File: config.mk
export PLATFORM = asap7
export DESIGN_NAME = dma_fifo_mc_pkt
export DESIGN_NICKNAME = d
export VERILOG_FILES = /design/src/rtl/dma_fifo_pkg.sv /design/src/rtl/dma_fifo_chan_ptr.sv /design/src/rtl/dma_fifo_mc_pkt.sv
export SDC_FILE = /design/constraint.sdc
export NUM_CORES = 1
export LEC_CHECK = 0
export BUFFER_PORTS_ARGS = -buffer_cell BUFx2_ASAP7_75t_R
export CAP_MARGIN = 20
export CORE_UTILIZATION = 60
export CORNER = BC
export CTS_BUF_LIST = BUFx4_ASAP7_75t_R BUFx8_ASAP7_75t_R
export CTS_CLUSTER_DIAMETER = 20
export CTS_CLUSTER_SIZE = 10
export DETAILED_ROUTE_END_ITERATION = 8
export PLACE_DENSITY = 0.9
export SYNTH_ARGS = -nofsm -noshare
export SYNTH_HDL_FRONTEND = slang
export SYNTH_HIERARCHICAL = 1
export SYNTH_MINIMUM_KEEP_SIZE = 0
export SYNTH_SLANG_ARGS = --single-unit
File: constraint.sdc
# times in ps, capacitances in fF
create_clock -name clk -period 590 [get_ports clk]
set_input_delay 88.5 -clock clk [delete_from_list [all_inputs] [get_ports clk]]
set_output_delay 88.5 -clock clk [all_outputs]
set_load 5 [all_outputs]
File: src/rtl/dma_fifo_pkg.sv
// ============================================================================
//  Module   : dma_fifo_pkg
//  Purpose  : Shared defaults and types for the multi-channel packet FIFO.
//  Revision : 1.0 - initial release
// ============================================================================
`default_nettype none

package dma_fifo_pkg;
   localparam int C_DWIDTH    = 64;
   localparam int C_AWIDTH    = 6;
   localparam int C_NCH       = 4;
   localparam int C_AF_THRESH = 4;

   // Pointer carries one extra wrap bit above the region address.
   typedef logic [C_AWIDTH:0] ptr_t;

   typedef struct packed {
      logic full;
      logic empty;
      logic almost_full;
      ptr_t depth_left;
   } chan_status_t;
endpackage

`default_nettype wire

File: src/rtl/dma_fifo_chan_ptr.sv
// ============================================================================
//  Module   : dma_fifo_chan_ptr
//  Purpose  : One channel's write/commit/read pointers, bad flag and status.
//  Revision : 1.0 - initial release
// ============================================================================
`default_nettype none

module dma_fifo_chan_ptr
   import dma_fifo_pkg::*;
#(
   parameter int AWIDTH    = C_AWIDTH,
   parameter int AF_THRESH = C_AF_THRESH
) (
   input  logic              clk,
   input  logic              rst,
   input  logic              i_push,
   input  logic              i_eop,
   input  logic              i_drop,
   input  logic              i_pull,
   output logic [AWIDTH-1:0] o_wr_addr,
   output logic [AWIDTH-1:0] o_rd_addr,
   output logic              o_write,
   output logic              o_read,
   output logic              o_drop,
   output chan_status_t      o_status
);
   localparam logic [AWIDTH:0] c_depth = {1'b1, {AWIDTH{1'b0}}};
   localparam logic [AWIDTH:0] c_one   = (AWIDTH+1)'(1);
   localparam logic [AWIDTH:0] c_af    = (AWIDTH+1)'(AF_THRESH);

   logic [AWIDTH:0] r_wr_ptr, r_cm_ptr, r_rd_ptr;
   logic            r_bad;
   logic [AWIDTH:0] w_used, w_depth_left;
   logic            w_full, w_empty, w_discard;

   always_comb begin
      w_used       = r_wr_ptr - r_rd_ptr;
      w_depth_left = c_depth - w_used;
      w_full       = (w_used == c_depth);
      w_empty      = (r_cm_ptr == r_rd_ptr);
      // Any eop that closes a failed, flagged or overflowing packet discards it.
      w_discard    = i_push & i_eop & (w_full | i_drop | r_bad);
      o_write      = i_push & ~w_full & ~w_discard;
      o_read       = i_pull & ~w_empty;
      o_drop       = w_discard;
      o_wr_addr    = r_wr_ptr[AWIDTH-1:0];
      o_rd_addr    = r_rd_ptr[AWIDTH-1:0];
      o_status.full        = w_full;
      o_status.empty       = w_empty;
      o_status.almost_full = (w_depth_left <= c_af);
      o_status.depth_left  = w_depth_left;
   end

   always_ff @(posedge clk) begin
      if (!rst) begin
         r_wr_ptr <= '0;
         r_cm_ptr <= '0;
         r_rd_ptr <= '0;
         r_bad    <= 1'b0;
      end else begin
         if (w_discard) begin
            r_wr_ptr <= r_cm_ptr;
            r_bad    <= 1'b0;
         end else if (o_write) begin
            r_wr_ptr <= r_wr_ptr + c_one;
            if (i_eop)
               r_cm_ptr <= r_wr_ptr + c_one;
         end else if (i_push) begin
            // Only a non-eop push into a full channel lands here.
            r_bad <= 1'b1;
         end
         if (o_read)
            r_rd_ptr <= r_rd_ptr + c_one;
      end
   end
endmodule

`default_nettype wire

File: src/rtl/dma_fifo_mc_pkt.sv
// ============================================================================
//  Module   : dma_fifo_mc_pkt
//  Purpose  : Multi-channel packet FIFO over a shared external buffer memory.
//  Revision : 1.0 - initial release
// ============================================================================
`default_nettype none

module dma_fifo_mc_pkt
   import dma_fifo_pkg::*;
#(
   parameter int DWIDTH    = C_DWIDTH,
   parameter int AWIDTH    = C_AWIDTH,
   parameter int NCH       = C_NCH,
   parameter int AF_THRESH = C_AF_THRESH,
   localparam int CW       = $clog2(NCH)
) (
   input  logic                     clk,
   input  logic                     rst,
   input  logic                     push,
   input  logic [CW-1:0]            push_ch,
   input  logic                     push_eop,
   input  logic                     push_drop,
   input  logic [DWIDTH-1:0]        data_in,
   input  logic                     pull,
   input  logic [CW-1:0]            pull_ch,
   output logic [DWIDTH-1:0]        data_out,
   output logic                     rvalid,
   output logic [CW-1:0]            rch,
   output logic [NCH-1:0]           full,
   output logic [NCH-1:0]           empty,
   output logic [NCH-1:0]           almost_full,
   output logic [NCH*(AWIDTH+1)-1:0] depth_left,
   output logic                     pkt_dropped,
   output logic                     mem_write,
   output logic [CW+AWIDTH-1:0]     mem_waddr,
   output logic [DWIDTH-1:0]        mem_wdata,
   output logic                     mem_read,
   output logic [CW+AWIDTH-1:0]     mem_raddr,
   input  logic [DWIDTH-1:0]        mem_rdata
);
   logic [NCH-1:0]    w_push_sel, w_pull_sel, w_write, w_read, w_drop;
   logic [AWIDTH-1:0] w_wr_addr [NCH];
   logic [AWIDTH-1:0] w_rd_addr [NCH];
   chan_status_t      w_stat    [NCH];

   logic              r_rvalid;
   logic [CW-1:0]     r_rch;
   logic              r_pkt_dropped;

   for (genvar c = 0; c < NCH; c++) begin : g_chan
      assign w_push_sel[c] = push & (push_ch == CW'(c));
      assign w_pull_sel[c] = pull & (pull_ch == CW'(c));

      dma_fifo_chan_ptr #(
         .AWIDTH    (AWIDTH),
         .AF_THRESH (AF_THRESH)
      ) u_chan (
         .clk       (clk),
         .rst       (rst),
         .i_push    (w_push_sel[c]),
         .i_eop     (push_eop),
         .i_drop    (push_drop),
         .i_pull    (w_pull_sel[c]),
         .o_wr_addr (w_wr_addr[c]),
         .o_rd_addr (w_rd_addr[c]),
         .o_write   (w_write[c]),
         .o_read    (w_read[c]),
         .o_drop    (w_drop[c]),
         .o_status  (w_stat[c])
      );

      assign full[c]        = w_stat[c].full;
      assign empty[c]       = w_stat[c].empty;
      assign almost_full[c] = w_stat[c].almost_full;
      assign depth_left[c*(AWIDTH+1) +: AWIDTH+1] = w_stat[c].depth_left;
   end

   // Strobes are forced low during reset, when pointer state may be unknown.
   assign mem_write = rst & (|w_write);
   assign mem_read  = rst & (|w_read);
   assign mem_waddr = {push_ch, w_wr_addr[push_ch]};
   assign mem_raddr = {pull_ch, w_rd_addr[pull_ch]};
   assign mem_wdata = data_in;

   always_ff @(posedge clk) begin
      if (!rst) begin
         r_rvalid      <= 1'b0;
         r_rch         <= '0;
         r_pkt_dropped <= 1'b0;
      end else begin
         r_rvalid      <= |w_read;
         r_rch         <= pull_ch;
         r_pkt_dropped <= |w_drop;
      end
   end

   // Memory registers its read data, so it lines up with r_rvalid.
   assign data_out    = r_rvalid ? mem_rdata : '0;
   assign rvalid      = r_rvalid;
   assign rch         = r_rch;
   assign pkt_dropped = r_pkt_dropped;

   a_drop_needs_eop : assert property (@(posedge clk) disable iff (!rst)
      (push && push_drop) |-> push_eop);
   a_push_ch_known : assert property (@(posedge clk) disable iff (!rst)
      push |-> !$isunknown(push_ch));
   a_pull_ch_known : assert property (@(posedge clk) disable iff (!rst)
      pull |-> !$isunknown(pull_ch));
endmodule

`default_nettype wire

==> summary.md, run 1 <==
| Metric | Value |
|---|---|
| Crit start category | `flop` |
| ANT nets after route | `0` |
| Pre-CTS WS | `between 150 and 200 ps` |
| Max Cap Viol | `0` |
| Vias in the first global route | `approximately 11000` |
| Most common cell after layout, fill and taps aside | `BUFx2` |
| Wire length of the first global-routing pass | `5650 um` |
| Hold-fix buffers, CTS | `0` |
| Crit-path max cell delay | `72 ps` |
| Most used cell, CP | `AND2x2` |
| Die height | `18.2 um` |
| Synthesized area per cell | `~0.11 um^2` |
| End point of the critical path | `mem_write` |
| Critical Path AT | `398 ps` |
| Die W | `18.2 um` |
| Largest net degree at the start of global routing | `68` |
| Antenna Cells | `0` |
| Post-synth cell types | `49` |
| DR vias | `about 13000` |
| M2 Resource Use GR | `0.299` |
| Worst r2r src | `g_chan[3].u_chan/r_wr_ptr[3]$_SDFFE_PN0P_` |
| Clk_skew | `5.50 ps` |
| R2R setup slack | `270 ps` |
| Crit path max-delay cell type | `DFFHQNx1` |
| F_max | `2060 MHz` |
| Setup CP Type | `reg -> out` |
| Clock tree root buffer cell | `BUFx4` |
| Setup_tns | `0 ps` |
| Core Util, Final | `0.620` |
| Final HPWL DP | `2920 um` |
| Ys async rst share | `0` |
| Final worst slack | `104 ps` |
| Worst VDD drop | `0.00178 V` |
| Layout area overhead | `1.03%` |
| Clk slew on worst S/H paths | `25 ps` |
| Hold slack final | `52.9 ps` |
| Period utilization | `0.824` |
| Initial Utilization | `0.614` |
| RSZ-0062 raised after global routing | `no` |
| Post-Syn Area | `158 um^2` |
| M4 GRT Util | `0.0339` |
| Starting DRT DRC Count | `334` |
| Hold Fails Final Rpt | `0` |
| Post-CTS Resized | `0` |
| Power Density | `3830 nW/um^2` |
| Clk Latency, worst-skew pair | `between 50 and 60 ps` |
| Share of layout cells above drive strength 1 | `0.500` |
| Cells after Synth | `1405` |
| Commonest cells after routing, fill and taps aside | `BUFx2 (199), AND2x2 (151), INVx1 (117)` |
| Die area | `333 um^2` |
| Routed wire per std cell | `between 2 and 2.5 um` |
| Final Critical Period | `about 490 ps` |
| Via-to-Cell Ratio | `8.17` |
| Crit path launch | `g_chan[3].u_chan/r_wr_ptr[3]$_SDFFE_PN0P_` |
| Flops & latches, synth | `92` |
| I/O Buffers | `199` |
| Status | `completed` |
| Num ports | `328` |
| DRT Pass-1 Iters | `4` |
| Num CTS Buffers | `9` |
| GP Congestion | `0.620` |
| Hold/Removal Path Class | `reg -> reg` |
| Slew Limit Fails | `0` |
| M3 layer usage reported by global route | `0.261` |
| Crit end category | `output pin` |
| CTS tree | `done` |
| Critical Path RT | `501 ps` |
| Critical path, cell by cell | `XNOR2x1 -> AND2x2 -> AO32x2 -> AND4x1 -> AOI221x1 -> OA33x2 -> INVx2 -> NOR3x1 -> OR4x1 -> AND2x2 -> BUFx2` |
| Gr busiest metal | `M2` |
| FF-to-FF path depth | `8` |
| Rel. slew slack | `0.495` |
| Drt total wl | `3710 um` |
| Synth Flop Type | `DFFHQNx1` |
| Setup violators final | `0` |
| Post-Syn Nets | `1543` |
| RR Endpoint | `g_chan[3].u_chan/r_cm_ptr[4]$_SDFFE_PN0P_` |
| Core Rows | `59` |
| GRT Total Usage | `0.128` |
| Crit Path Max Fanout | `12` |
| # DRC | `0` |
| Pleak | `120 nW` |
| Final nets | `about 1500` |
| Gr ovfl total | `0` |
| Register area share after synthesis | `0.169` |
| Clk buf depth | `2` |
| Startpoint of the worst hold path | `g_chan[0].u_chan/r_wr_ptr[6]$_SDFFE_PN0P_` |
| Clock Sinks | `92` |
| Core Region | `approximately 260 um^2` |
| Setup Buffers After CTS | `0` |
| Slew of the pin with the lowest slew margin | `162 ps` |
| CTS H-tree lvls | `3` |
| Synthesis Warnings | `36` |
-- cells by family after synthesis --
kind of cell / after synthesis / share of synthesized area
buffers and inverters: 360 / 0.167
AOI/OAI and AO/OA: 271 / 0.214
DFF: 92 / 0.169
xor gates and xnor gates: 112 / 0.114
and+or+nand+nor: 562 / 0.329
adders and majority gates: 8 / 0.00663
-- report_power, final --
part | internal, mW | leakage [nW] | switching [mW] | total [mW]
clock network | 0.0611 | 1.38 | 0.0915 | 0.153
logic | 0.0905 | 104 | 0.119 | 0.210
registers | 0.240 | 15.2 | 0.0101 | 0.250
total | 0.391 | 120 | 0.221 | 0.612
-- sequential cells by signal, indices dropped and copies added, names as in the netlist --
name                    count
g_chan.u_chan/r_rd_ptr     28
g_chan.u_chan/r_cm_ptr     28
rvalid                      1
pkt_dropped                 1
g_chan.u_chan/r_bad         4
g_chan.u_chan/r_wr_ptr     28
rch                         2
-- area by class of cell --
| type | count | area [um^2] |
|---|---|---|
| inverter | 153 | 8.06 |
| clock inverter | 4 | 0.394 |
| tap | 118 | 3.44 |
| fill | 1301 | 98.1 |
| clock buffer | 12 | 1.37 |
| timing repair buffer | 201 | 14.9 |
| sequential | 92 | 26.8 |
| multi-input combinational | 953 | 105 |
-- critical path, delay by kind of cell, from the launching register on --
family                 cells  cell delay, ps
buffers and inverters      2              31
AND/OR/NAND/NOR            5             101
XOR/XNOR                   1              28
AO/OA/AOI/OAI              3             110
flip-flops                 1              72
-- worst min path at each step --
stage	endpoint	slack (ps)	cells past startpoint
final	g_chan[0].u_chan/r_wr_ptr[6]$_SDFFE_PN0P_	53	2
after global routing	g_chan[0].u_chan/r_wr_ptr[6]$_SDFFE_PN0P_	54	2
after CTS	g_chan[1].u_chan/r_wr_ptr[0]$_SDFFE_PN0P_	52	2
after detailed placement	g_chan[1].u_chan/r_wr_ptr[6]$_SDFFE_PN0P_	52	2
after global placement	g_chan[0].u_chan/r_wr_ptr[6]$_SDFFE_PN0P_	51	2
after floorplan	g_chan[0].u_chan/r_wr_ptr[0]$_SDFFE_PN0P_	49	2
-- Yosys cell counts, types with 46 or more instances --
cell	count	share of area
DFFHQNx1	92	0.17
AO21x1	46	0.025
INVx1	117	0.032
OA211x2	48	0.035
NAND2x1	80	0.044
AND2x2	151	0.083
AND3x1	114	0.063
NOR2x1	57	0.031
BUFx2	154	0.071
OR3x1	53	0.029
OA21x2	59	0.038
XNOR2x2	88	0.089
-- per-stage QoR --
stage / std cells / cell area, um^2 / total power [mW]
after floorplan: 1405 / 158 / 0.460
after global placement: 1516 / 158 / 0.467
after detailed placement: 1517 / 158 / 0.468
after CTS: 1533 / 160 / 0.612
after global routing: 1533 / 160 / 0.626
final: 1533 / 160 / 0.612
-- per-layer routing --
layer / wire length, um / up-vias / share of wire
M3: 1800 / 1077 / 0.49
M2: 1320 / 6532 / 0.36
M5: 94 / 26 / 0.025
M1: - / 4705 / -
M7: 0 / - / 0
M4: 486 / 188 / 0.13
M6: 3 / 0 / 0.00081
Note: power is estimated with default switching activity, not from simulation.
==> inputs of run 2 (changes only) <==
--- a/config.mk
+++ b/config.mk
@@ -7,13 +7,13 @@
 export LEC_CHECK = 0
 export BUFFER_PORTS_ARGS = -buffer_cell BUFx2_ASAP7_75t_R
 export CAP_MARGIN = 20
-export CORE_UTILIZATION = 60
+export CORE_UTILIZATION = 56
 export CORNER = BC
 export CTS_BUF_LIST = BUFx4_ASAP7_75t_R BUFx8_ASAP7_75t_R
 export CTS_CLUSTER_DIAMETER = 20
 export CTS_CLUSTER_SIZE = 10
 export DETAILED_ROUTE_END_ITERATION = 8
-export PLACE_DENSITY = 0.9
+export PLACE_DENSITY = 0.84
 export SYNTH_ARGS = -nofsm -noshare
 export SYNTH_HDL_FRONTEND = slang
 export SYNTH_HIERARCHICAL = 1
==> constraint.sdc (replaced) <==
# times in ps, capacitances in fF
create_clock -name clk -period 470 [get_ports clk]
set_input_delay 70.5 -clock clk [delete_from_list [all_inputs] [get_ports clk]]
set_output_delay 70.5 -clock clk [all_outputs]
set_load 5 [all_outputs]
==> summary.md, run 2 (synthesis gave the netlist of run 1 again) <==
| Metric | Value |
|---|---|
| # DRC | `0 (unchanged)` |
| Setup violators final | `0 (unchanged)` |
| Crit Path Max Fanout | `10 (-2)` |
| Total power draw | `0.755 mW (+23%)` |
| Setup Buffers After CTS | `0 (unchanged)` |
| Die W | `18.8 um (+3.1%)` |
| M2 Resource Use GR | `0.293 (-0.00653)` |
| Clk buf depth | `2 (unchanged)` |
| Period utilization | `0.970` |
| Clk_skew | `3.81 ps (-1.69 ps)` |
| Gr ovfl total | `0 (unchanged)` |
| M3 WL post-DR | `1810 um (+0.17%)` |
| Core Util, Final | `0.582 (-0.0379)` |
| Commonest cells after routing, fill and taps aside | `BUFx2 (199), AND2x2 (151), INVx1 (117)` |
| Initial Utilization | `0.574 (-0.0393)` |
| DRT Pass-1 Iters | `4 (unchanged)` |
| Biggest regs | `g_chan.u_chan/r_cm_ptr (28), g_chan.u_chan/r_rd_ptr (28), g_chan.u_chan/r_wr_ptr (28)` |
| GP Congestion | `0.626 (+0.89%)` |
| Critical Path RT | `400 ps (-102 ps)` |
| Final worst slack | `14.0 ps (-89.6 ps)` |
| Gr busiest metal | `M2` |
| Worst VDD drop | `0.00185 V (+4.1%)` |
| Pleak | `121 nW (+0.42%)` |
| Largest net degree at the start of global routing | `58 (-15%)` |
| M4 GRT Util | `0.0316 (-0.00229)` |
| Core Rows | `61 (+3.4%)` |
| Wire length of the first global-routing pass | `5720 um (+1.3%)` |
| Slew Limit Fails | `0 (unchanged)` |
| Fillers | `1496 (+15%)` |
| Core Region | `276 um^2 (+6.8%)` |
| Clk slew on worst S/H paths | `22 ps (-3 ps)` |
| CTS tree | `done` |
| Power Density | `4700 nW/um^2 (+23%)` |
| Critical Path AT | `386 ps (-12 ps)` |
| RSZ-0062 raised after global routing | `no` |
| Starting DRT DRC Count | `379 (+13%)` |
| Crit start category | `flop` |
| Via-to-Cell Ratio | `8.04 (-1.6%)` |
| ANT nets after route | `0 (unchanged)` |
| Setup CP Type | `reg -> out` |
| Status | `completed` |
| I/O Buffers | `199 (unchanged)` |
| GRT Total Usage | `0.123 (-0.00413)` |
| Most common cell after layout, fill and taps aside | `BUFx2` |
| Slew of the pin with the lowest slew margin | `181 ps (+19.3 ps)` |
| Share of layout cells above drive strength 1 | `0.501 (+0.00176)` |
| Num CTS Buffers | `9 (unchanged)` |
| Post-CTS Resized | `0 (unchanged)` |
| F_max | `about 2200 MHz` |
| Crit end category | `output pin` |
| Clk Latency, worst-skew pair | `51 ps (about the same)` |
| CTS H-tree lvls | `3 (unchanged)` |
| Final Critical Period | `approximately 460 ps` |
| Num ports | `328 (unchanged)` |
| Max Cap Viol | `0 (unchanged)` |
| Layout area overhead | `1.34%` |
| Drt total wl | `3760 um (+1.3%)` |
| DR vias | `12400 (-1.1%)` |
| Vias in the first global route | `10800 (+0.81%)` |
| Clock Sinks | `92 (unchanged)` |
| Hold Fails Final Rpt | `0 (unchanged)` |
| Die height | `18.8 um (+3.1%)` |
| Hold/Removal Path Class | `in -> reg` |
| Pre-CTS WS | `67.7 ps (-97.4 ps)` |
| Rel. slew slack | `0.434 (-0.0603)` |
| Final nets | `1551 (+0.19%)` |
| Die area | `354 um^2 (+6.3%)` |
| Clock tree root buffer cell | `BUFx4` |
| Antenna Cells | `0 (unchanged)` |
| Wire length on M4 | `511 um (+5.1%)` |
| Wire length on M2 | `1360 um (+2.7%)` |
| Final HPWL DP | `2970 um (+1.6%)` |
| Hold-fix buffers, CTS | `0 (unchanged)` |
| Setup_tns | `0 ps (unchanged)` |
| Routed wire per std cell | `2.44 um (+0.89%)` |
| M3 layer usage reported by global route | `0.251 (-0.0102)` |
run 2: cell count changes in the layout (fill, tap and decap cells not counted), sizes merged:
cell	delta
INV	+2
BUF	+1
run 2: final cells by class:
| cell class | count | area (um^2) | share of cell area |
|---|---|---|---|
| tap | 122 | 3.56 | 0.0222 |
| inverter | 153 | 8.06 | 0.0503 |
| timing repair buffer | 204 | 15.4 | 0.0961 |
| clock buffer | 10 | 1.09 | 0.00682 |
| sequential | 92 | 26.8 | 0.167 |
| clock inverter | 6 | 0.467 | 0.00291 |
| multi-input combinational | 953 | 105 | 0.654 |
run 2: worst paths after layout:
path / start / endpoint / slack (ps) / depth (start not counted)
min: pull_ch[1] / rch[1]$_SDFF_PN0_ / 50 / 2
max: g_chan[3].u_chan/r_wr_ptr[2]$_SDFFE_PN0P_ / mem_write / 14 / 11
max reg2reg: g_chan[2].u_chan/r_wr_ptr[1]$_SDFFE_PN0P_ / pkt_dropped$_SDFF_PN0_ / 152 / 10
min reg2reg: g_chan[1].u_chan/r_cm_ptr[0]$_SDFFE_PN0P_ / g_chan[1].u_chan/r_wr_ptr[0]$_SDFFE_PN0P_ / 52 / 2
run 2: power by group:
group          switching [mW]  leakage (nW)  total (mW)  internal, mW
combinational           0.150           105       0.265         0.115
clock                   0.114          1.16       0.177        0.0626
sequential             0.0127          15.2       0.313         0.301
total                   0.277           121       0.755         0.478
run 2: critical path, stage by stage (launching register included):
cell and delay [ps]:
DFFHQNx1 66, XNOR2x1 29, AND2x2 19, AO32x2 25
AND4x1 26, AOI221x1 32, OA33x2 51, INVx2 11
NOR3x1 12, OR4x1 25, AND2x2 15, BUFx2 20
run 2: per-layer routing:
| metal | part of all wire | vias up |
|---|---|---|
| M1 | - | 4709 |
| M2 | 0.36 | 6366 |
| M3 | 0.48 | 1112 |
| M4 | 0.14 | 176 |
| M5 | 0.021 | 24 |
| M6 | 0.0016 | 0 |
| M7 | 0 | - |
run 2: through the flow:
step                      hold slack [ps]  cell area [um^2]  std cells
after global routing                 48.9               160       1540
after CTS                            48.7               160       1540
after floorplan                      49.1               158       1405
after detailed placement             51.5               159       1524
final                                50.3               160       1540
after global placement               50.5               158       1522
